## src/rtl/mips_avalon_bridge_if.sv

```systemverilog
// Avalon-MM master bus bundle between the MIPS bridge and the memory fabric.
interface mips_avalon_bridge_if #(
    parameter int ADDR_WIDTH = 32
);
    logic [ADDR_WIDTH-1:0] address;
    logic                  read;
    logic                  write;
    logic                  waitrequest;
    logic [31:0]           writedata;
    logic [3:0]            byteenable;
    logic [31:0]           readdata;

    modport master (
        output address, read, write, writedata, byteenable,
        input  waitrequest, readdata
    );

    modport slave (
        input  address, read, write, writedata, byteenable,
        output waitrequest, readdata
    );
endinterface

```

## src/rtl/mips_avalon_bridge.sv

```systemverilog
// Arbitrates MIPS fetch and load/store requests onto one Avalon-MM master port.
// Optional macro MIPS_BRIDGE_MISALIGN_TRAP_EN: misaligned loads/stores complete with data_error instead of a bus cycle.
module mips_avalon_bridge #(
    parameter int ADDR_WIDTH    = 32,
    parameter int DATA_PRIORITY = 1
) (
    input  logic                  clk,
    input  logic                  reset,
    input  logic                  instr_req,
    input  logic [ADDR_WIDTH-1:0] instr_address,
    output logic                  instr_valid,
    output logic [31:0]           instr_readdata,
    input  logic                  data_read,
    input  logic                  data_write,
    input  logic [1:0]            data_size,
    input  logic                  data_signed,
    input  logic [ADDR_WIDTH-1:0] data_address,
    input  logic [31:0]           data_writedata,
    output logic [31:0]           data_readdata,
    output logic                  data_done,
    output logic                  data_error,
    mips_avalon_bridge_if.master  avm,
    output logic                  busy
);

    typedef enum logic [1:0] {IDLE, IFETCH, DREAD, DWRITE} state_t;

    state_t                state_reg, state_next;
    logic                  read_reg, read_next;
    logic                  write_reg, write_next;
    logic [ADDR_WIDTH-1:0] address_reg, address_next;
    logic [3:0]            byteenable_reg, byteenable_next;
    logic [31:0]           writedata_reg, writedata_next;
    logic                  instr_valid_reg, instr_valid_next;
    logic [31:0]           instr_readdata_reg, instr_readdata_next;
    logic                  data_done_reg, data_done_next;
    logic [31:0]           data_readdata_reg, data_readdata_next;
    logic [1:0]            off_reg, off_next;
    logic [1:0]            size_reg, size_next;
    logic                  signed_reg, signed_next;
    logic                  starve_i_reg, starve_i_next;
    logic                  starve_d_reg, starve_d_next;

    logic        instr_ok, data_ok, pick_data, accept_instr, accept_data, trap;
    logic [1:0]  req_off;
    logic [3:0]  req_be;
    logic [31:0] req_wdata;
    logic [15:0] lane16;
    logic [31:0] load_ext;

    // A side whose completion pulse is on the wire is masked so a held request is not re-run.
    assign instr_ok = instr_req && !instr_valid_reg;
    assign data_ok  = (data_read || data_write) && !data_done_reg;

    always_comb begin
        pick_data = data_ok;
        if (instr_ok && data_ok) begin
            if (starve_i_reg)      pick_data = 1'b0;
            else if (starve_d_reg) pick_data = 1'b1;
            else                   pick_data = (DATA_PRIORITY != 0);
        end
    end

    assign accept_data  = (state_reg == IDLE) && data_ok && pick_data;
    assign accept_instr = (state_reg == IDLE) && instr_ok && !pick_data;

    // Lane offset, byteenable and replicated store data for the pending data request.
    always_comb begin
        case (data_size)
            2'b00: begin
                req_off   = data_address[1:0];
                req_be    = 4'b0001 << data_address[1:0];
                req_wdata = {4{data_writedata[7:0]}};
            end
            2'b01: begin
                req_off   = {data_address[1], 1'b0};
                req_be    = 4'b0011 << {data_address[1], 1'b0};
                req_wdata = {2{data_writedata[15:0]}};
            end
            default: begin
                req_off   = 2'b00;
                req_be    = 4'b1111;
                req_wdata = data_writedata;
            end
        endcase
    end

`ifdef MIPS_BRIDGE_MISALIGN_TRAP_EN
    logic req_misalign;
    logic data_error_reg;

    always_comb begin
        case (data_size)
            2'b00:   req_misalign = 1'b0;
            2'b01:   req_misalign = data_address[0];
            default: req_misalign = |data_address[1:0];
        endcase
    end

    assign trap = accept_data && req_misalign;

    always_ff @(posedge clk) begin
        if (reset) data_error_reg <= 1'b0;
        else       data_error_reg <= trap;
    end

    assign data_error = data_error_reg;
`else
    assign trap       = 1'b0;
    assign data_error = 1'b0;
`endif

    // Load path: bring the addressed lane down to bit 0, then extend.
    always_comb begin
        case (off_reg)
            2'd0:    lane16 = avm.readdata[15:0];
            2'd1:    lane16 = avm.readdata[23:8];
            2'd2:    lane16 = avm.readdata[31:16];
            default: lane16 = {8'h00, avm.readdata[31:24]};
        endcase
        case (size_reg)
            2'b00:   load_ext = {{24{signed_reg & lane16[7]}}, lane16[7:0]};
            2'b01:   load_ext = {{16{signed_reg & lane16[15]}}, lane16};
            default: load_ext = avm.readdata;
        endcase
    end

    always_ff @(posedge clk) begin
        if (reset) begin
            state_reg          <= IDLE;
            read_reg           <= 1'b0;
            write_reg          <= 1'b0;
            address_reg        <= '0;
            byteenable_reg     <= 4'b0000;
            writedata_reg      <= 32'd0;
            instr_valid_reg    <= 1'b0;
            instr_readdata_reg <= 32'd0;
            data_done_reg      <= 1'b0;
            data_readdata_reg  <= 32'd0;
            off_reg            <= 2'b00;
            size_reg           <= 2'b00;
            signed_reg         <= 1'b0;
            starve_i_reg       <= 1'b0;
            starve_d_reg       <= 1'b0;
        end else begin
            state_reg          <= state_next;
            read_reg           <= read_next;
            write_reg          <= write_next;
            address_reg        <= address_next;
            byteenable_reg     <= byteenable_next;
            writedata_reg      <= writedata_next;
            instr_valid_reg    <= instr_valid_next;
            instr_readdata_reg <= instr_readdata_next;
            data_done_reg      <= data_done_next;
            data_readdata_reg  <= data_readdata_next;
            off_reg            <= off_next;
            size_reg           <= size_next;
            signed_reg         <= signed_next;
            starve_i_reg       <= starve_i_next;
            starve_d_reg       <= starve_d_next;
        end
    end

    always_comb begin
        state_next = state_reg;
        case (state_reg)
            IDLE: begin
                if (accept_instr)             state_next = IFETCH;
                else if (accept_data && !trap) state_next = data_write ? DWRITE : DREAD;
            end
            IFETCH, DREAD, DWRITE: begin
                if (!avm.waitrequest) state_next = IDLE;
            end
            default: state_next = IDLE;
        endcase
    end

    always_comb begin
        read_next           = read_reg;
        write_next          = write_reg;
        address_next        = address_reg;
        byteenable_next     = byteenable_reg;
        writedata_next      = writedata_reg;
        instr_valid_next    = 1'b0;
        instr_readdata_next = instr_readdata_reg;
        data_done_next      = 1'b0;
        data_readdata_next  = data_readdata_reg;
        off_next            = off_reg;
        size_next           = size_reg;
        signed_next         = signed_reg;
        starve_i_next       = starve_i_reg;
        starve_d_next       = starve_d_reg;
        case (state_reg)
            IDLE: begin
                read_next  = 1'b0;
                write_next = 1'b0;
                if (accept_instr) begin
                    address_next    = instr_address;
                    byteenable_next = 4'b1111;
                    read_next       = 1'b1;
                    starve_i_next   = 1'b0;
                    if (data_ok) starve_d_next = 1'b1;
                end else if (accept_data) begin
                    starve_d_next = 1'b0;
                    if (instr_ok) starve_i_next = 1'b1;
                    if (trap) begin
                        data_done_next     = 1'b1;
                        data_readdata_next = 32'd0;
                    end else begin
                        address_next    = {data_address[ADDR_WIDTH-1:2], 2'b00};
                        byteenable_next = req_be;
                        writedata_next  = req_wdata;
                        read_next       = !data_write;
                        write_next      = data_write;
                        off_next        = req_off;
                        size_next       = data_size;
                        signed_next     = data_signed;
                    end
                end
            end
            IFETCH: begin
                if (!avm.waitrequest) begin
                    read_next           = 1'b0;
                    instr_valid_next    = 1'b1;
                    instr_readdata_next = avm.readdata;
                end
            end
            DREAD: begin
                if (!avm.waitrequest) begin
                    read_next          = 1'b0;
                    data_done_next     = 1'b1;
                    data_readdata_next = load_ext;
                end
            end
            DWRITE: begin
                if (!avm.waitrequest) begin
                    write_next     = 1'b0;
                    data_done_next = 1'b1;
                end
            end
            default: begin
                read_next  = 1'b0;
                write_next = 1'b0;
            end
        endcase
    end

    assign avm.address     = address_reg;
    assign avm.read        = read_reg;
    assign avm.write       = write_reg;
    assign avm.byteenable  = byteenable_reg;
    assign avm.writedata   = writedata_reg;
    assign instr_valid     = instr_valid_reg;
    assign instr_readdata  = instr_readdata_reg;
    assign data_done       = data_done_reg;
    assign data_readdata   = data_readdata_reg;
    assign busy            = (state_reg != IDLE);

endmodule

```

## src/flat_wrapper.sv

```systemverilog
// flat-port wrapper written by rule: the top's interface ports become plain ports
module mips_avalon_bridge_flat 
#(
    parameter int ADDR_WIDTH    = 32,
    parameter int DATA_PRIORITY = 1
)
  (clk, reset, instr_req, instr_address, instr_valid, instr_readdata, data_read, data_write, data_size, data_signed, data_address, data_writedata, data_readdata, data_done, data_error, busy, avm_address, avm_read, avm_write, avm_writedata, avm_byteenable, avm_waitrequest, avm_readdata);
  mips_avalon_bridge_if #(.ADDR_WIDTH(ADDR_WIDTH)) avm_i ();
  input  logic clk;
  input  logic reset;
  input  logic instr_req;
  input  logic [ADDR_WIDTH-1:0] instr_address;
  output logic instr_valid;
  output logic [31:0] instr_readdata;
  input  logic data_read;
  input  logic data_write;
  input  logic [1:0] data_size;
  input  logic data_signed;
  input  logic [ADDR_WIDTH-1:0] data_address;
  input  logic [31:0] data_writedata;
  output logic [31:0] data_readdata;
  output logic data_done;
  output logic data_error;
  output logic busy;
  output wire logic [$bits(avm_i.address)-1:0] avm_address;
  output wire logic [$bits(avm_i.read)-1:0] avm_read;
  output wire logic [$bits(avm_i.write)-1:0] avm_write;
  output wire logic [$bits(avm_i.writedata)-1:0] avm_writedata;
  output wire logic [$bits(avm_i.byteenable)-1:0] avm_byteenable;
  input wire logic [$bits(avm_i.waitrequest)-1:0] avm_waitrequest;
  input wire logic [$bits(avm_i.readdata)-1:0] avm_readdata;
  assign avm_address = avm_i.address;
  assign avm_read = avm_i.read;
  assign avm_write = avm_i.write;
  assign avm_writedata = avm_i.writedata;
  assign avm_byteenable = avm_i.byteenable;
  assign avm_i.waitrequest = avm_waitrequest;
  assign avm_i.readdata = avm_readdata;
  mips_avalon_bridge #(.ADDR_WIDTH(ADDR_WIDTH), .DATA_PRIORITY(DATA_PRIORITY)) u_core (.clk(clk), .reset(reset), .instr_req(instr_req), .instr_address(instr_address), .instr_valid(instr_valid), .instr_readdata(instr_readdata), .data_read(data_read), .data_write(data_write), .data_size(data_size), .data_signed(data_signed), .data_address(data_address), .data_writedata(data_writedata), .data_readdata(data_readdata), .data_done(data_done), .data_error(data_error), .avm(avm_i), .busy(busy));
endmodule
```

## config.mk

```make
export PLATFORM = ihp-sg13g2
export DESIGN_NAME = mips_avalon_bridge_flat
export DESIGN_NICKNAME = d
export VERILOG_FILES = /design/src/rtl/mips_avalon_bridge_if.sv /design/src/rtl/mips_avalon_bridge.sv /design/src/flat_wrapper.sv
export SDC_FILE = /design/constraint.sdc
export NUM_CORES = 1
export LEC_CHECK = 0
export ABC_AREA = 0
export BUFFER_PORTS_ARGS = -buffer_cell sg13g2_buf_2
export CAP_MARGIN = 30
export CORE_MARGIN = 35
export CORE_UTILIZATION = 45
export DETAILED_ROUTE_END_ITERATION = 8
export GPL_TIMING_DRIVEN = 0
export PLACE_DENSITY = 0.75
export SLEW_MARGIN = 0
export SYNTH_ARGS = -nofsm -noshare
export SYNTH_HDL_FRONTEND = slang
export SYNTH_SLANG_ARGS = --single-unit
```

## constraint.sdc

```tcl
create_clock -name clk -period 1 [get_ports clk]
set_input_delay 0 -clock clk [delete_from_list [all_inputs] [get_ports clk]]
set_output_delay 0 -clock clk [all_outputs]
set_load 0.02 [all_outputs]
```

## ihp-sg13g2_excerpts/config.mk

```make
# Some lines of ihp-sg13g2/config.mk
# The design's config.mk overrides what is set with ?=.
export DONT_USE_CELLS += \
sg13g2_lgcp_1 \
sg13g2_sighold \
sg13g2_slgcp_1 \
sg13g2_dfrbp_2
export IO_PLACER_V ?= Metal2
export IO_PLACER_H ?= Metal3
export CORE_MARGIN ?= 17.5
export PLACE_DENSITY ?= 0.65
export MIN_ROUTING_LAYER    ?= Metal2
export MAX_ROUTING_LAYER    ?= Metal5
```

## ihp-sg13g2_excerpts/tech.lef

```lef
# Some lines of ihp-sg13g2/lef/sg13g2_tech.lef
LAYER Metal2
  TYPE ROUTING ;
  DIRECTION VERTICAL ;
  PITCH 0.48 ;
  WIDTH 0.20 ;
END Metal2
LAYER Metal3
  TYPE ROUTING ;
  DIRECTION HORIZONTAL ;
  PITCH 0.42 ;
  WIDTH 0.20 ;
END Metal3
LAYER Metal4
  TYPE ROUTING ;
  DIRECTION VERTICAL ;
  PITCH 0.48 ;
  WIDTH 0.20 ;
END Metal4
LAYER Metal5
  TYPE ROUTING ;
  DIRECTION HORIZONTAL ;
  PITCH 0.42 ;
  WIDTH 0.20 ;
END Metal5
# Some lines of ihp-sg13g2/lef/sg13g2_stdcell.lef
SITE CoreSite
  CLASS CORE ;
  SIZE 0.48 BY 3.78 ;
END CoreSite
```

## ihp-sg13g2_excerpts/setRC.tcl

```tcl
# Some lines of ihp-sg13g2/setRC.tcl
# Resistance in kohm and capacitance in pF, per um of wire. Final timing uses extracted values instead.
set_layer_rc -layer Metal2 -resistance 2.53519E-03 -capacitance 1.69121E-04
set_layer_rc -layer Metal3 -resistance 1.54329E-03 -capacitance 1.82832E-04
set_layer_rc -layer Metal4 -resistance 6.31424E-04 -capacitance 1.66454E-04
set_layer_rc -layer Metal5 -resistance 6.84051E-04 -capacitance 8.57431E-05
set_wire_rc -signal -resistance 2.07259E-03 -capacitance 1.73072E-04
set_wire_rc -clock -resistance 2.48603E-03 -capacitance 1.44812E-04
```

## ihp-sg13g2_excerpts/cells.lib

```liberty
/* An excerpt, not the whole library; the values are those that the flow read. It holds, for a
   selection of cell families, the type with the most instances after synthesis (run 1). Some cells
   of the worst setup path after synthesis (run 1) are included. Some of that path's arcs have their
   delay table, with only the index points near the path's slews and loads. Where several tables fit
   an arc's edges, the slowest sets its delay; tables that set no delay on this path are left out.
   Further tables are examples, with their first few index points only. Everything else is left out.
   */
/* ihp-sg13g2/lib/sg13g2_stdcell_typ_1p20V_25C.lib */
library (sg13g2_stdcell_typ_1p20V_25C) {
  delay_model : table_lookup;
  capacitive_load_unit (1,pf);
  leakage_power_unit : "1pW";
  time_unit : "1ns";
  voltage_unit : "1V";
  nom_temperature : 25;
  nom_voltage : 1.2;
  operating_conditions (sg13g2_stdcell_typ_1p20V_25C) {
    process : 1;
    temperature : 25;
    voltage : 1.2;
  }
  lu_table_template (TIMING_DELAY_7x7ds1) {
    variable_1 : input_net_transition;
    variable_2 : total_output_net_capacitance;
  }
  power_lut_template (passive_POWER_7x1ds1) {
    variable_1 : input_transition_time;
  }
  cell (sg13g2_a21oi_1) {
    area : 9.072;
    cell_leakage_power : 114.477;
    pin (Y) {
      direction : "output";
      function : "!((A1*A2)+B1)";
    }
    pin (A1) {
      direction : "input";
      capacitance : 0.00301392;
    }
    pin (A2) {
      direction : "input";
      capacitance : 0.00304949;
    }
    pin (B1) {
      direction : "input";
      capacitance : 0.00287829;
    }
  }
  cell (sg13g2_a221oi_1) {
    area : 14.5152;
    pin (Y) {
      direction : "output";
      function : "!((A1*A2)+(B1*B2)+C1)";
      timing () {
        related_pin : "B1";
        timing_sense : negative_unate;
        timing_type : combinational;
        when : "(A1 * !A2 * B2 * !C1)";
        cell_fall (TIMING_DELAY_7x7ds1) {
          index_1 ("0.0186, 0.0966");
          index_2 ("0.001, 0.0234, 0.039");
          values ( \
            "0.0456987, 0.140543, 0.204977", \
            "0.0772352, 0.182867, 0.247744" \
          );
        }
      }
    }
    pin (A1) {
      direction : "input";
      capacitance : 0.00296655;
    }
    pin (A2) {
      direction : "input";
      capacitance : 0.00300247;
    }
    pin (B1) {
      direction : "input";
      capacitance : 0.00292453;
    }
    pin (B2) {
      direction : "input";
      capacitance : 0.00302059;
    }
    pin (C1) {
      direction : "input";
      capacitance : 0.0028559;
    }
  }
  cell (sg13g2_buf_4) {
    area : 14.5152;
    pin (X) {
      direction : "output";
      function : "A";
      timing () {
        related_pin : "A";
        timing_sense : positive_unate;
        timing_type : combinational;
        cell_rise (TIMING_DELAY_7x7ds1) {
          index_1 ("0.0186, 0.0966, 0.174");
          index_2 ("0.001, 0.0936");
          values ( \
            "0.0708627, 0.146472", \
            "0.112562, 0.189354", \
            "0.142069, 0.221334" \
          );
        }
      }
    }
    pin (A) {
      direction : "input";
      capacitance : 0.00370215;
    }
  }
  cell (sg13g2_dfrbpq_1) {
    area : 48.9888;
    cell_leakage_power : 510.516;
    pin (Q) {
      direction : "output";
      function : "IQ";
      timing () {
        related_pin : "CLK";
        timing_sense : non_unate;
        timing_type : rising_edge;
        cell_rise (TIMING_DELAY_7x7ds1) {
          index_1 ("0.0186, 0.0966");
          index_2 ("0.001, 0.0234, 0.039");
          values ( \
            "0.156312, 0.221556, 0.264872", \
            "0.193883, 0.259702, 0.303134" \
          );
        }
      }
    }
    pin (CLK) {
      direction : "input";
      capacitance : 0.00276968;
      internal_power () {
        rise_power (passive_POWER_7x1ds1) {
          index_1 ("0.0186, 0.0966");
          values ( \
            "0.0110468, 0.0106605" \
          );
        }
      }
    }
    pin (D) {
      direction : "input";
      capacitance : 0.00141962;
    }
    pin (RESET_B) {
      direction : "input";
      capacitance : 0.00508666;
    }
    ff (IQ,IQN) {
      clear : "RESET_B'";
      clocked_on : "CLK";
      next_state : "D";
    }
  }
  cell (sg13g2_inv_1) {
    area : 5.4432;
    cell_leakage_power : 63.0032;
    pin (Y) {
      direction : "output";
      function : "!(A)";
    }
    pin (A) {
      direction : "input";
      capacitance : 0.00286745;
    }
  }
  cell (sg13g2_mux2_1) {
    area : 18.144;
    pin (X) {
      direction : "output";
      function : "(!S*A0)+(S*A1)";
      timing () {
        related_pin : "S";
        timing_sense : negative_unate;
        timing_type : combinational;
        when : "(A0 * !A1)";
        cell_fall (TIMING_DELAY_7x7ds1) {
          index_1 ("0.0186, 0.0966");
          index_2 ("0.001, 0.0234");
          values ( \
            "0.138607, 0.204684", \
            "0.171992, 0.237997" \
          );
        }
      }
    }
    pin (A0) {
      direction : "input";
      capacitance : 0.00278055;
    }
    pin (A1) {
      direction : "input";
      capacitance : 0.00288461;
    }
    pin (S) {
      direction : "input";
      capacitance : 0.00505031;
    }
  }
  cell (sg13g2_nand2_1) {
    area : 7.2576;
    cell_leakage_power : 81.2456;
    pin (Y) {
      direction : "output";
      function : "!(A*B)";
    }
    pin (A) {
      direction : "input";
      capacitance : 0.00288593;
    }
    pin (B) {
      direction : "input";
      capacitance : 0.00297812;
    }
  }
  cell (sg13g2_or3_1) {
    area : 12.7008;
    pin (X) {
      direction : "output";
      function : "(A+B+C)";
      timing () {
        related_pin : "C";
        timing_sense : positive_unate;
        timing_type : combinational;
        cell_rise (TIMING_DELAY_7x7ds1) {
          index_1 ("0.0186, 0.0966, 0.174");
          index_2 ("0.001, 0.0234");
          values ( \
            "0.0563994, 0.122522", \
            "0.0926472, 0.159668", \
            "0.11542, 0.183625" \
          );
        }
      }
    }
    pin (A) {
      direction : "input";
      capacitance : 0.00259423;
    }
    pin (B) {
      direction : "input";
      capacitance : 0.00252763;
    }
    pin (C) {
      direction : "input";
      capacitance : 0.00240308;
    }
  }
}
```

* Yosys cells after proc, flatten, opt, wreduce, memory -nomap -nowiden
Cells that the tools add are included. Widths: inputs -> output; s select.
Storage, ports and cells: register bits 144, input bits 137, output and inout bits 138
Operators by class: mux-type cells 27, reduce and logical (&&, ||, !) cells 34, shifts and indexed selects 2, bitwise gates (word level) 6, eq/ne operators 11
Operators with widths (count):
- $pmux 32 s2 | 2
- $mux 32 | 2
- $pmux 16 s3 | 1
- $mux 1 | 12
- $reduce_and 2->1 | 6
- $reduce_bool 2->1 | 5
- $eq 2x1->1 const B | 4
- $logic_not 2->1 | 4
- $mux 4 | 2
- $pmux 2 s2 | 2
- $pmux 4 s2 | 1
- $reduce_or 2->1 | 4
- $logic_and 1x1->1 | 7
- $eq 2x2->1 const B | 3
- $mux 2 | 3
- $ne 2x2->1 const B | 3
- $reduce_and 3->1 | 2
- $logic_not 1->1 | 4
- $not 1->1 | 4
- $pmux 1 s2 | 2
- $shl 1x2->4 const A | 1
- $shl 2x2->4 const A | 1
- $ne 3x1->1 const B | 1
- $reduce_or 3->1 | 1
- 2 further kinds | 3

* Depth between registers and ports, before layout
Gate-level depths: netlist (run 1).
depth in word-level cells 8, depth in mapped cells 8, gate-level depth less buffers 4

* Least setup slack after synthesis (run 1)
OpenSTA, ideal clock, no wires.
path kind register to register, from register u_core.size_reg[0], to register u_core.data_readdata_reg[21] (netlist: u_core.data_readdata[21]), setup slack -2 ps, clock period less this slack 1002 ps, stages on the path, launching flop included 8, arrival time 870 ps, setup time 132 ps, cell sequence dfrbpq_1 buf_8 mux2_1 a221oi_1 or3_1 buf_4 buf_8 a221oi_1
Between the ends: word-level cells in the longest chain between the ends 2
RTL lines:
- from (decl) | line mips_avalon_bridge.sv:39 | logic [1:0] size_reg, size_next;
- from (signal assigned) | line mips_avalon_bridge.sv:157 | size_reg <= size_next;
- $eq 2x1->1 or $logic_not 2->1 (tied branches) | line mips_avalon_bridge.sv:121 | case (size_reg)
- $pmux 32 s2 (*) | line mips_avalon_bridge.sv:121
- to (signal assigned) | line mips_avalon_bridge.sv:155 | data_readdata_reg <= data_readdata_next;
- to (decl) | line mips_avalon_bridge.sv:37 | logic [31:0] data_readdata_reg, data_readdata_next;
Mark *: on every way between the ends. The rest lies on a longest branch, timed or not. A chain may end at the register's enable or synchronous reset.

* Worst setup path after layout (run 1)
from register u_core.state_reg[1], to register u_core.address_reg[10] (netlist: u_core.avm.address[10])
Between the ends: word-level cells in the longest chain between the ends 5
RTL lines:
- from (decl) | line mips_avalon_bridge.sv:28 | state_t state_reg, state_next;
- from (signal assigned) | line mips_avalon_bridge.sv:146 | state_reg <= state_next;
- $logic_not 2->1 (*) | line mips_avalon_bridge.sv:64, mips_avalon_bridge.sv:65, mips_avalon_bridge.sv:193
- $logic_and 1x1->1, on equally long branches (2 in series) | line mips_avalon_bridge.sv:64, mips_avalon_bridge.sv:65
- $reduce_bool 2->1 (no source line)
- $reduce_and 2->1 (no source line)
- to (signal assigned) | line mips_avalon_bridge.sv:149 | address_reg <= address_next;
- to (decl) | line mips_avalon_bridge.sv:31 | logic [ADDR_WIDTH-1:0] address_reg, address_next;
Marked as above.

* The excerpt's cells in the synthesized netlist (run 1)
Cells by type:
- dfrbpq_1 | count 144, total area 7054.4 µm²
- nand2_1 | count 112, total area 812.9 µm²
- inv_1 | count 109, total area 593.3 µm²
- a21oi_1 | count 86, total area 780.2 µm²
- a221oi_1 | count 76, total area 1103.2 µm²
- mux2_1 | count 47, total area 852.8 µm²
- buf_4 | count 10, total area 145.2 µm²
- or3_1 | count 1, total area 12.7 µm²
- other types (23) | count 220, total area 2289.5 µm²
- total | count 805, total area 13644.0 µm²

* Slew, load and delay along the worst setup path after synthesis (run 1)
OpenSTA, ideal clock, no wires.
Launch: path kind register to register, launch clock arrival 0.0000 ns
Arcs:
- dfrbpq_1 | timing arc CLK -> Q, transitions rise -> rise, slew at the input 0.0000 ns, output load 0.0087 pF, cell delay 0.1698 ns
- buf_8 | timing arc A -> X, transitions rise -> rise, slew at the input 0.0467 ns, output load 0.0318 pF, cell delay 0.0816 ns
- mux2_1 | timing arc S -> X, transitions rise -> fall, slew at the input 0.0305 ns, output load 0.0030 pF, cell delay 0.1494 ns
- a221oi_1 | timing arc A2 -> Y, transitions fall -> rise, slew at the input 0.0356 ns, output load 0.0025 pF, cell delay 0.1386 ns
- or3_1 | timing arc C -> X, transitions rise -> rise, slew at the input 0.1022 ns, output load 0.0039 pF, cell delay 0.1028 ns
- buf_4 | timing arc A -> X, transitions rise -> rise, slew at the input 0.0296 ns, output load 0.0262 pF, cell delay 0.0974 ns
- buf_8 | timing arc A -> X, transitions rise -> rise, slew at the input 0.0434 ns, output load 0.0292 pF, cell delay 0.0790 ns
- a221oi_1 | timing arc B1 -> Y, transitions rise -> fall, slew at the input 0.0290 ns, output load 0.0014 pF, cell delay 0.0518 ns
At the end point: arrival time 0.8705 ns, data required time 0.8682 ns, setup slack -0.0023 ns

==> results of run 1 <==
-- per-layer routing --
metal / track usage (%) / up-vias / routed length (um)
Metal1: - / 4250 / -
Metal2: 32.5 / 4868 / 31100
Metal3: 16.5 / 925 / 23900
Metal4: 2.47 / 22 / 9400
Metal5: 0 / - / 112
-- power breakdown --
part           internal (mW)  switching (mW)  total, mW
registers               8.85           0.350       9.20
logic                   3.73            3.24       6.97
clock network           4.80            2.39       7.18
total                   17.4            5.97       23.3
-- critical path, stage by stage, from the launching register on --
cell      delay (ps)
dfrbpq_2         200
nor2_2           120
buf_1             90
nand4_1          110
buf_4            150
buf_8             90
buf_8             70
buf_16            70
buf_16            70
o21ai_1          160
a221oi_1          90
-- layout make-up --
class	instances	area, um^2
fill	802	4490
clock buffer	49	1500
timing repair buffer	567	7760
sequential	144	7070
clock inverter	16	87.1
multi-input combinational	475	5700
tie	145	1050
inverter	110	608
antenna	1	5.44
buffer	65	1280
-- Yosys cell counts, types with 6 or more instances --
| library cell | n | area share, % |
|---|---|---|
| a21oi_1 | 86 | 5.7 |
| a221oi_1 | 76 | 8.1 |
| a22oi_1 | 8 | 0.64 |
| and2_1 | 9 | 0.60 |
| buf_1 | 31 | 1.6 |
| buf_2 | 17 | 1.1 |
| buf_4 | 10 | 1.1 |
| buf_8 | 12 | 2.1 |
| dfrbpq_1 | 144 | 52 |
| inv_1 | 109 | 4.3 |
| mux2_1 | 47 | 6.3 |
| nand2_1 | 112 | 6.0 |
| nand3b_1 | 6 | 0.56 |
| nor2_1 | 36 | 1.9 |
| nor2b_1 | 8 | 0.53 |
| nor3_1 | 16 | 1.1 |
| o21ai_1 | 40 | 2.7 |
| or2_1 | 9 | 0.60 |
-- cell families after synthesis --
logic type | after synthesis
and+or+nand+nor | 217
buffers and inverters | 184
DFF | 144
other | 2
muxes | 48
AOI/OAI and AO/OA | 210
-- final timing paths --
check / start / endpoint / slack [ps] / cells after the start
setup reg to reg: u_core.state_reg[1] / u_core.avm.address[10] / -370 / 10
setup / recovery: u_core.state_reg[1] / u_core.avm.address[10] / -370 / 10
hold / removal: data_read / u_core.starve_i_reg / 90 / 5
hold reg to reg: u_core.instr_readdata[17] / u_core.instr_readdata[17] / 300 / 2
-- what timing repair did --
action	in CTS	in global routing
setup buffers	67	60
hold endpoints to repair	141	0
hold buffers	136	0
setup endpoints to repair	134	142
pin swaps	90	88
resized for setup	258	171
==> metrics.yaml, run 1 <==
sta:
  max_slew_margin_pct: 86.7
  hold_ws_ps: 86.6
  drv_fanout: 1
  period_share_pct: 137
  finalClockSkew_ps: 16.9
  setup_viol: 137
  report.final.slew_viol_count: 0
  worst_pin_slew_ps: 334
  timing.final.ws_setup_ps: -374
  rsz0062_at_grt: "true"
  finalHoldViolations: 0
  max_freq_ghz: 0.728
  fin_crit_ps: 1370
  tns_ps: -25670
cells_and_area:
  utilization_pct: 84.8
  drive_gt1_share_pct: 39.3
  fin_area_um2: 25100
  stdcell_count: 1572
  layout_common_cells: "294 x buf_2, 144 x tiehi, 138 x dfrbpq_1, 136 x dlygate4sd3_1, 123 x inv_1"
  final_common_cell: "buf_2"
  syn_to_final_growth_pct: 83.7
  num-nets-final: 1694
global_routing:
  grtUsageTotal_pct: 12.4
  grt_overflow: 0
  grt_max_degree: 17
  antenna_found_initial: 0
  grt_pass1_wl_mm: 79.3
  grt_pass1_vias: 9166
drt:
  drtIter0Drc: 1143
  drt_wl_total_mm: 64.5
  drc: 0
  ant_nets: 0
  first_pass_iters: 5
  drt-wirelength-per-cell_um: 41.0
  avgViaCountPerCell: 6.40
  vias: 10065
job:
  timing.max_cap.violations: 0
place:
  dpl_cell_area_um2: 17500
  gp_congestion: 0.592
  portBuffers: 270
  dp.cells: 1274
  post-place-ws_ps: -579
  dp.final_hpwl_mm: 35.2
yosys:
  synth_xor_area_share_pct: 0
  synthesis.area_um2: 13600
  synthSimpleGateAreaFrac_pct: 12.9
  synth-seq-cells: 144
  synth_flop_cell: "dfrbpq_1"
  yosys_warnings: 1
  synth_compound_area_share_pct: 17.1
  netlist_instances: 805
  synth_comb_area_leader: "compound AO/OA/AOI/OAI gates"
  ys_types: 31
  ys_seq_area_share_pct: 51.7
  syn_area_per_cell_um2: 16.9
  synthMuxAreaShare_pct: 6.53
cts:
  clock_path_buffers: 3
  cts_sinks: 144
  insertion_delay_ps: 380
  htree_levels: 5
  cts_tree: "done"
  root_buffer: "buf_8"
  path_clk_slew_ps: 30
  cts_buffers: 49
critical_path:
  critical_path_arrival_ps: 1610
  required_ps: 1230
  crit_type: "flop to flop"
  crit_path_end_kind: "flop"
  critPathMaxFanout: 8
  start_kind: "flop"
floorplanning:
  start_util_pct: 46.2
  die_height_um: 244
  dieArea_um2: 59600
  ios: 275
  core_area_um2: 29600
  num_rows: 45
  die_w_um: 244
  tap-cell-count: 0
status:
  violations: "max-fanout violations, negative setup slack"
  status: "complete, but fails checks"
power:
  p_per_area_nw_per_um2: 931
  leakagePower_nw: 619
  ir_drop_v: 0.0287
  power_mw: 23.3
min_path:
  hold_path.class: "primary input to flop"
Power figures use the tool's default switching activity.
==> inputs of run 2 (changes only) <==
--- a/config.mk
+++ b/config.mk
@@ -12,7 +12,7 @@
 export CORE_UTILIZATION = 45
 export DETAILED_ROUTE_END_ITERATION = 8
 export GPL_TIMING_DRIVEN = 0
-export PLACE_DENSITY = 0.75
+export PLACE_DENSITY = 0.73
 export SLEW_MARGIN = 0
 export SYNTH_ARGS = -nofsm -noshare
 export SYNTH_HDL_FRONTEND = slang
==> constraint.sdc (replaced) <==
create_clock -name clk -period 1.3 [get_ports clk]
set_input_delay 0 -clock clk [delete_from_list [all_inputs] [get_ports clk]]
set_output_delay 0 -clock clk [all_outputs]
set_load 0.02 [all_outputs]
==> run 2 against run 1 <==
Against the previous run: the run ends with max-fanout violations unresolved; utilization down 11 points; worst setup slack better by 400 ps; sequential power down 24%; sequential share of layout area up 4.4 points.
==> metrics.yaml, run 2 (synthesis gave the netlist of run 1 again) <==
status:
  status: "complete, but fails checks"
  violations: "max-fanout violations"
floorplanning:
  core_area_um2: 29600  # unchanged
  start_util_pct: 46.2  # unchanged
  ios: 275  # unchanged
  die_height_um: 244  # unchanged
  die_w_um: 244  # unchanged
  dieArea_um2: 59600  # unchanged
  tap-cell-count: 0  # unchanged
  num_rows: 45  # unchanged
critical_path:
  critical_path_arrival_ps: 1510  # -100 ps
  critPathBufInv: 5  # -1
  cpLargestDelayFamily: "buffers and inverters"
  path_cells: "buf_8 -> nor2b_2 -> nand2_2 -> buf_4 -> buf_2 -> buf_4 -> buf_2 -> a21oi_1 -> a221oi_1"
  start_kind: "flop"
  critPathMaxStageDelay_ps: 180  # -20 ps
  critPathMaxFanout: 8  # unchanged
  critical_path.slowest_cell: "dfrbpq_1"
  crit_type: "flop to flop"
  crit_path_end_kind: "flop"
  required_ps: 1540  # +310 ps
sta:
  max_freq_ghz: 0.785  # +7.9%
  setup_viol: 0  # -100%
  finalClockSkew_ps: 19.4  # +2.52 ps
  worst_pin_slew_ps: 284  # -50.1 ps
  report.final.slew_viol_count: 0  # unchanged
  fin_crit_ps: 1270  # -100 ps
  tns_ps: 0  # +25,670 ps
  period_share_pct: 98.0  # -39 points
  hold_ws_ps: 34.9  # -51.7 ps
  finalHoldViolations: 0  # unchanged
  drv_fanout: 1  # unchanged
  max_slew_margin_pct: 88.7  # +2.0 points
drt:
  ant_nets: 0  # unchanged
  drt_wl_total_mm: 48.3  # -25%
  first_pass_iters: 5  # unchanged
  avgViaCountPerCell: 5.67  # -11%
  drc: 0  # unchanged
  drt-wirelength-per-cell_um: 32.4  # -21%
  vias: 8448  # -16%
  drtIter0Drc: 653  # -43%
cells_and_area:
  num_antenna_cells: 0  # -1
  syn_to_final_growth_pct: 59.0
  num-nets-final: 1612  # -4.8%
  drive_gt1_share_pct: 27.1  # -12 points
  final_common_cell: "buf_2"
  layout_common_cells: "301 x buf_2, 144 x tiehi, 141 x dfrbpq_1, 136 x dlygate4sd3_1, 125 x inv_1"
  fillers: 1251  # +56%
cts:
  cts_tree: "done"
  clock_path_buffers: 3  # unchanged
  insertion_delay_ps: 380  # about the same
  root_buffer: "buf_8"
  path_clk_slew_ps: 30  # about the same
  cts_sinks: 144  # unchanged
  htree_levels: 5  # unchanged
  cts_buffers: 49  # unchanged
power:
  switching_power_mw: 3.65  # -39%
  p_int_mw: 12.0  # -31%
  power_frac_clock_pct: 34.0  # +3.2 points
  ir_drop_v: 0.0171  # -40%
  power_mw: 15.7  # -33%
  leakagePower_nw: 696  # +12%
  swShare_pct: 23.3  # -2.3 points
  combinationalPowerShare_pct: 21.3  # -8.5 points
  p_per_area_nw_per_um2: 722  # -22%
  pwr-share-seq_pct: 44.7  # +5.3 points
global_routing:
  antenna_found_initial: 0  # unchanged
  grt_overflow: 0  # unchanged
  grt_pass1_vias: 8414  # -8.2%
  grt_pass1_wl_mm: 67.5  # -15%
  grtUsageTotal_pct: 10.4  # -2.0 points
  grt_max_degree: 17  # unchanged
place:
  gp_congestion: 0.593  # +0.14%
  dp.final_hpwl_mm: 35.3  # about the same
  portBuffers: 270  # unchanged
min_path:
  hold_path.class: "primary input to flop"
job:
  timing.max_cap.violations: 0  # unchanged
## run 2: changes by cell type in the layout (fill, tap and decap cells not counted), sizes merged
cell / delta
antennanp: -1
buf: -82
## run 2: area by class of cell
| cell class | count | area (um^2) | area share (%) |
|---|---|---|---|
| plain buffers | 73 | 1010 | 4.63 |
| clock buffers | 49 | 1500 | 6.93 |
| clock inverters | 16 | 87.1 | 0.401 |
| inverters | 110 | 601 | 2.77 |
| multi-input cells | 475 | 5010 | 23.1 |
| flip-flops and latches | 144 | 7060 | 32.5 |
| tie cells | 145 | 1050 | 4.85 |
| repair buffers | 477 | 5380 | 24.8 |
## run 2: metal layers
metal	global-route usage [%]	up-vias	wire length, um
Metal2	26.0	3910	24400
Metal3	15.4	459	20100
Metal1	-	4075	-
Metal4	1.19	4	3730
Metal5	0	-	14
## run 2: worst reg2reg max path, stage delays in order (launching register included)
cell,delay (ps)
dfrbpq_1,180
buf_8,80
nor2b_2,90
nand2_2,50
buf_4,100
buf_2,140
buf_4,140
buf_2,140
a21oi_1,70
a221oi_1,150
## run 2: timing repair
item | in CTS | in global routing
setup buffers | 15 | 3
hold endpoints to repair | 141 | 0
pin swaps | 6 | 12
resized for setup | 25 | 32
hold buffers | 136 | 0
endpoints found under the setup margin | 69 | 66
## run 2: power by group through the flow
stage	clock, mW	combinational (mW)	sequential [mW]
final	5.33	3.33	7.00
after global routing	5.59	3.58	7.04
after CTS	5.34	3.17	6.99
after detailed placement	0	2.83	7.03
after global placement	0	2.70	7.01
after floorplan	0	1.31	7.33
## run 2: path summary, 6_finish.rpt
path	depth (start not counted)	slack (ps)	to	from
setup / recovery	9	30	u_core.data_readdata[16]	u_core.state_reg[1]
hold / removal	5	30	u_core.starve_i_reg	data_read
setup reg to reg	9	30	u_core.data_readdata[16]	u_core.state_reg[1]
hold reg to reg	2	300	u_core.signed_reg	u_core.signed_reg
## run 2: through the flow
stage / instance area, um^2 / setup slack (ps) / instances / util, %
after CTS: 21500 / 7.32 / 1490 / 72.9
after global placement: 17100 / 144 / 1218 / 58.0
after floorplan: 14700 / 298 / 948 / -
after detailed placement: 17500 / -273 / 1274 / 59.3
final: 21700 / 26.2 / 1489 / 73.4
after global routing: 21700 / -45.3 / 1489 / 73.4
==> inputs of run 3 (changes only) <==
--- a/config.mk
+++ b/config.mk
@@ -8,6 +8,7 @@
 export ABC_AREA = 0
 export BUFFER_PORTS_ARGS = -buffer_cell sg13g2_buf_2
 export CAP_MARGIN = 30
+export CORE_ASPECT_RATIO = 0.7
 export CORE_MARGIN = 35
 export CORE_UTILIZATION = 45
 export DETAILED_ROUTE_END_ITERATION = 8
==> constraint.sdc (replaced) <==
create_clock -name clk -period 1.3 [get_ports clk]
set_input_delay 0 -clock clk [delete_from_list [all_inputs] [get_ports clk]]
set_output_delay 0 -clock clk [all_outputs]
set_load 0.005 [all_outputs]
==> run 3 against run 2 <==
Against the previous run: the run still ends with max-fanout violations unresolved; register-to-register slack hardly changed; final cell count grew 0.60%; critical path depth is the same; via count down 2.6%; utilization up 1.8 points; first-iteration DRC count is 18% lower; clock skew is 13 ps lower; sequential cell count is the same; largest power group unchanged; highest routed layer unchanged.
==> metrics.yaml, run 3 (synthesis gave the netlist of run 1 again) <==
cts:
  cts_sinks: 144  # unchanged
  cts_buffers: 49  # unchanged
  htree_levels: 5  # unchanged
  insertion_delay_ps: 360  # -20 ps
  clock_path_buffers: 3  # unchanged
  path_clk_slew_ps: 20  # about the same
  cts_tree: "done"
  root_buffer: "buf_8"
place:
  gp_congestion: 0.616  # +3.8%
  dpl_cell_area_um2: 17500  # unchanged
  portBuffers: 270  # unchanged
  dp.cells: 1274  # unchanged
  dp.final_hpwl_mm: 36.2  # +2.8%
critical_path:
  critPathMaxStageDelay_ps: 180  # about the same
  critical_path.slowest_cell: "dfrbpq_1"
  start_kind: "flop"
  critical_path_arrival_ps: 1490  # -20 ps
  cpLargestDelayFamily: "buffers and inverters"
  crit_path_end_kind: "flop"
  critPathBufInv: 5  # unchanged
  critPathMaxFanout: 8  # unchanged
  required_ps: 1510  # -30 ps
  crit_type: "flop to flop"
  crit_path_frequent_cell: "buf_2"
  path_cells: "buf_8 -> nor2_2 -> buf_2 -> nand4_1 -> buf_4 -> buf_2 -> buf_2 -> o21ai_1 -> a221oi_1"
sta:
  hold_ws_ps: 20.5  # -14.5 ps
  max_slew_margin_pct: 88.8  # +0.15 points
  worst_pin_slew_ps: 280  # -3.64 ps
  max_freq_ghz: 0.783  # -0.29%
  drv_fanout: 1  # unchanged
  period_share_pct: 98.3  # +0.28 points
  finalHoldViolations: 0  # unchanged
  rsz0062_at_grt: "true"
  finalClockSkew_ps: 6.45  # -13.0 ps
  setup_viol: 0  # unchanged
  fin_crit_ps: 1280  # +3.65 ps
  report.final.slew_viol_count: 0  # unchanged
drt:
  avgViaCountPerCell: 5.49  # -3.2%
  ant_nets: 0  # unchanged
  drtIter0Drc: 536  # -18%
  drt_wl_total_mm: 48.9  # +1.3%
  vias: 8230  # -2.6%
  drt-wirelength-per-cell_um: 32.7  # +0.71%
  drc: 0  # unchanged
  first_pass_iters: 5  # unchanged
cells_and_area:
  fin_area_um2: 21800  # +0.70%
  num-nets-final: 1621  # +0.56%
  fillers: 1209  # -3.4%
  stdcell_count: 1498  # +0.60%
  num_antenna_cells: 0  # unchanged
  syn_to_final_growth_pct: 60.1
  drive_gt1_share_pct: 27.1  # -0.029 points
  final_common_cell: "buf_2"
  layout_common_cells: "300 x buf_2, 144 x tiehi, 142 x dfrbpq_1, 137 x dlygate4sd3_1, 125 x inv_1"
floorplanning:
  tap-cell-count: 0  # unchanged
  die_w_um: 278  # +14%
  core_area_um2: 29100  # -1.7%
  ios: 275  # unchanged
  start_util_pct: 46.9  # +0.78 points
  num_rows: 37  # -18%
  die_height_um: 216  # -12%
  dieArea_um2: 60000  # +0.65%
power:
  p_int_mw: 12.1  # +0.39%
  leakagePower_nw: 661  # -5.0%
  power_mw: 15.5  # -1.3%
  power_frac_clock_pct: 34.7  # +0.7 points
  combinationalPowerShare_pct: 20.1  # -1.2 points
  pwr-share-seq_pct: 45.3  # +0.6 points
  ir_drop_v: 0.0176  # +3.0%
  p_per_area_nw_per_um2: 708  # -2.0%
  swShare_pct: 22.0  # -1.3 points
  switching_power_mw: 3.40  # -7.0%
global_routing:
  grt_max_degree: 17  # unchanged
  grtUsageTotal_pct: 10.3  # -0.026 points
  grt_pass1_vias: 8535  # +1.4%
  grt_overflow: 0  # unchanged
  antenna_found_initial: 0  # unchanged
  grt_pass1_wl_mm: 68.4  # +1.3%
status:
  violations: "max-fanout violations"
  status: "complete, but fails checks"
min_path:
  hold_path.class: "primary input to flop"
job:
  timing.max_cap.violations: 0  # unchanged
==> run 3: cell count changes in the layout (fill, tap and decap cells not counted), moves of 2 or more <==
cell	before	now
buf_1	72	79
buf_16	20	22
nor2_1	36	33
nor2_2	2	5
nor3_1	14	16
nor3_2	4	2
==> run 3: worst reg2reg max path: stages (launching register included) <==
cell and delay (ps):
dfrbpq_1 180, buf_8 80, nor2_2 90, buf_2 100, nand4_1 110, buf_4 130
buf_2 90, buf_2 130, o21ai_1 140, a221oi_1 90
==> run 3: layout make-up <==
cell class	instances	area (um^2)	share of cell area, %
timing repair buffer	486	5540	25.3
sequential	144	7060	32.3
tie	145	1050	4.82
clock inverter	16	87.1	0.399
inverter	110	601	2.75
multi-input combinational	475	5010	22.9
clock buffer	49	1500	6.88
buffer	73	1000	4.59
==> run 3: repair_timing <==
action	in CTS	in global routing
pin swaps	5	12
gates resized for setup	23	43
hold endpoints to repair	142	0
hold buffers	137	0
endpoints found under the setup margin	57	95
setup buffers	14	11
==> run 3: final timing paths <==
path                                               from                       to  slack (ps)  depth (start not counted)
worst max-delay path                u_core.state_reg[1]   u_core.avm.address[21]          20                          9
worst min-delay path                       data_size[0]        u_core.off_reg[0]          20                          5
worst min register to register  u_core.avm.writedata[7]  u_core.avm.writedata[7]         300                          2
worst max register to register      u_core.state_reg[1]   u_core.avm.address[21]          20                          9
==> run 3: stage by stage <==
step / setup WS, ps / utilization, % / TNS (ps)
after detailed placement: -293 / 60.3 / -8660
final: 22.6 / 75.2 / 0
after global placement: 159 / 58.9 / 0
after global routing: -30.5 / 75.2 / -39.9
after CTS: 3.42 / 74.1 / 0
after floorplan: 298 / - / 0
==> run 3: power by group through the flow <==
stage	registers, mW	clock network [mW]	logic [mW]
after global placement	7.01	0	2.41
final	7.00	5.36	3.10
after CTS	6.99	5.37	2.85
after detailed placement	7.04	0	2.52
after global routing	7.03	5.60	3.35
after floorplan	7.02	0	1.31
==> run 3: routing by layer <==
metal | routed length (um) | part of all wire (%) | GRT usage (%) | up-vias
Metal3 | 21800 | 45 | 16.7 | 279
Metal1 | - | - | - | 4093
Metal2 | 24500 | 50 | 24.5 | 3851
Metal4 | 2500 | 5.1 | 0.889 | 7
Metal5 | 185 | 0.38 | 0.143 | -
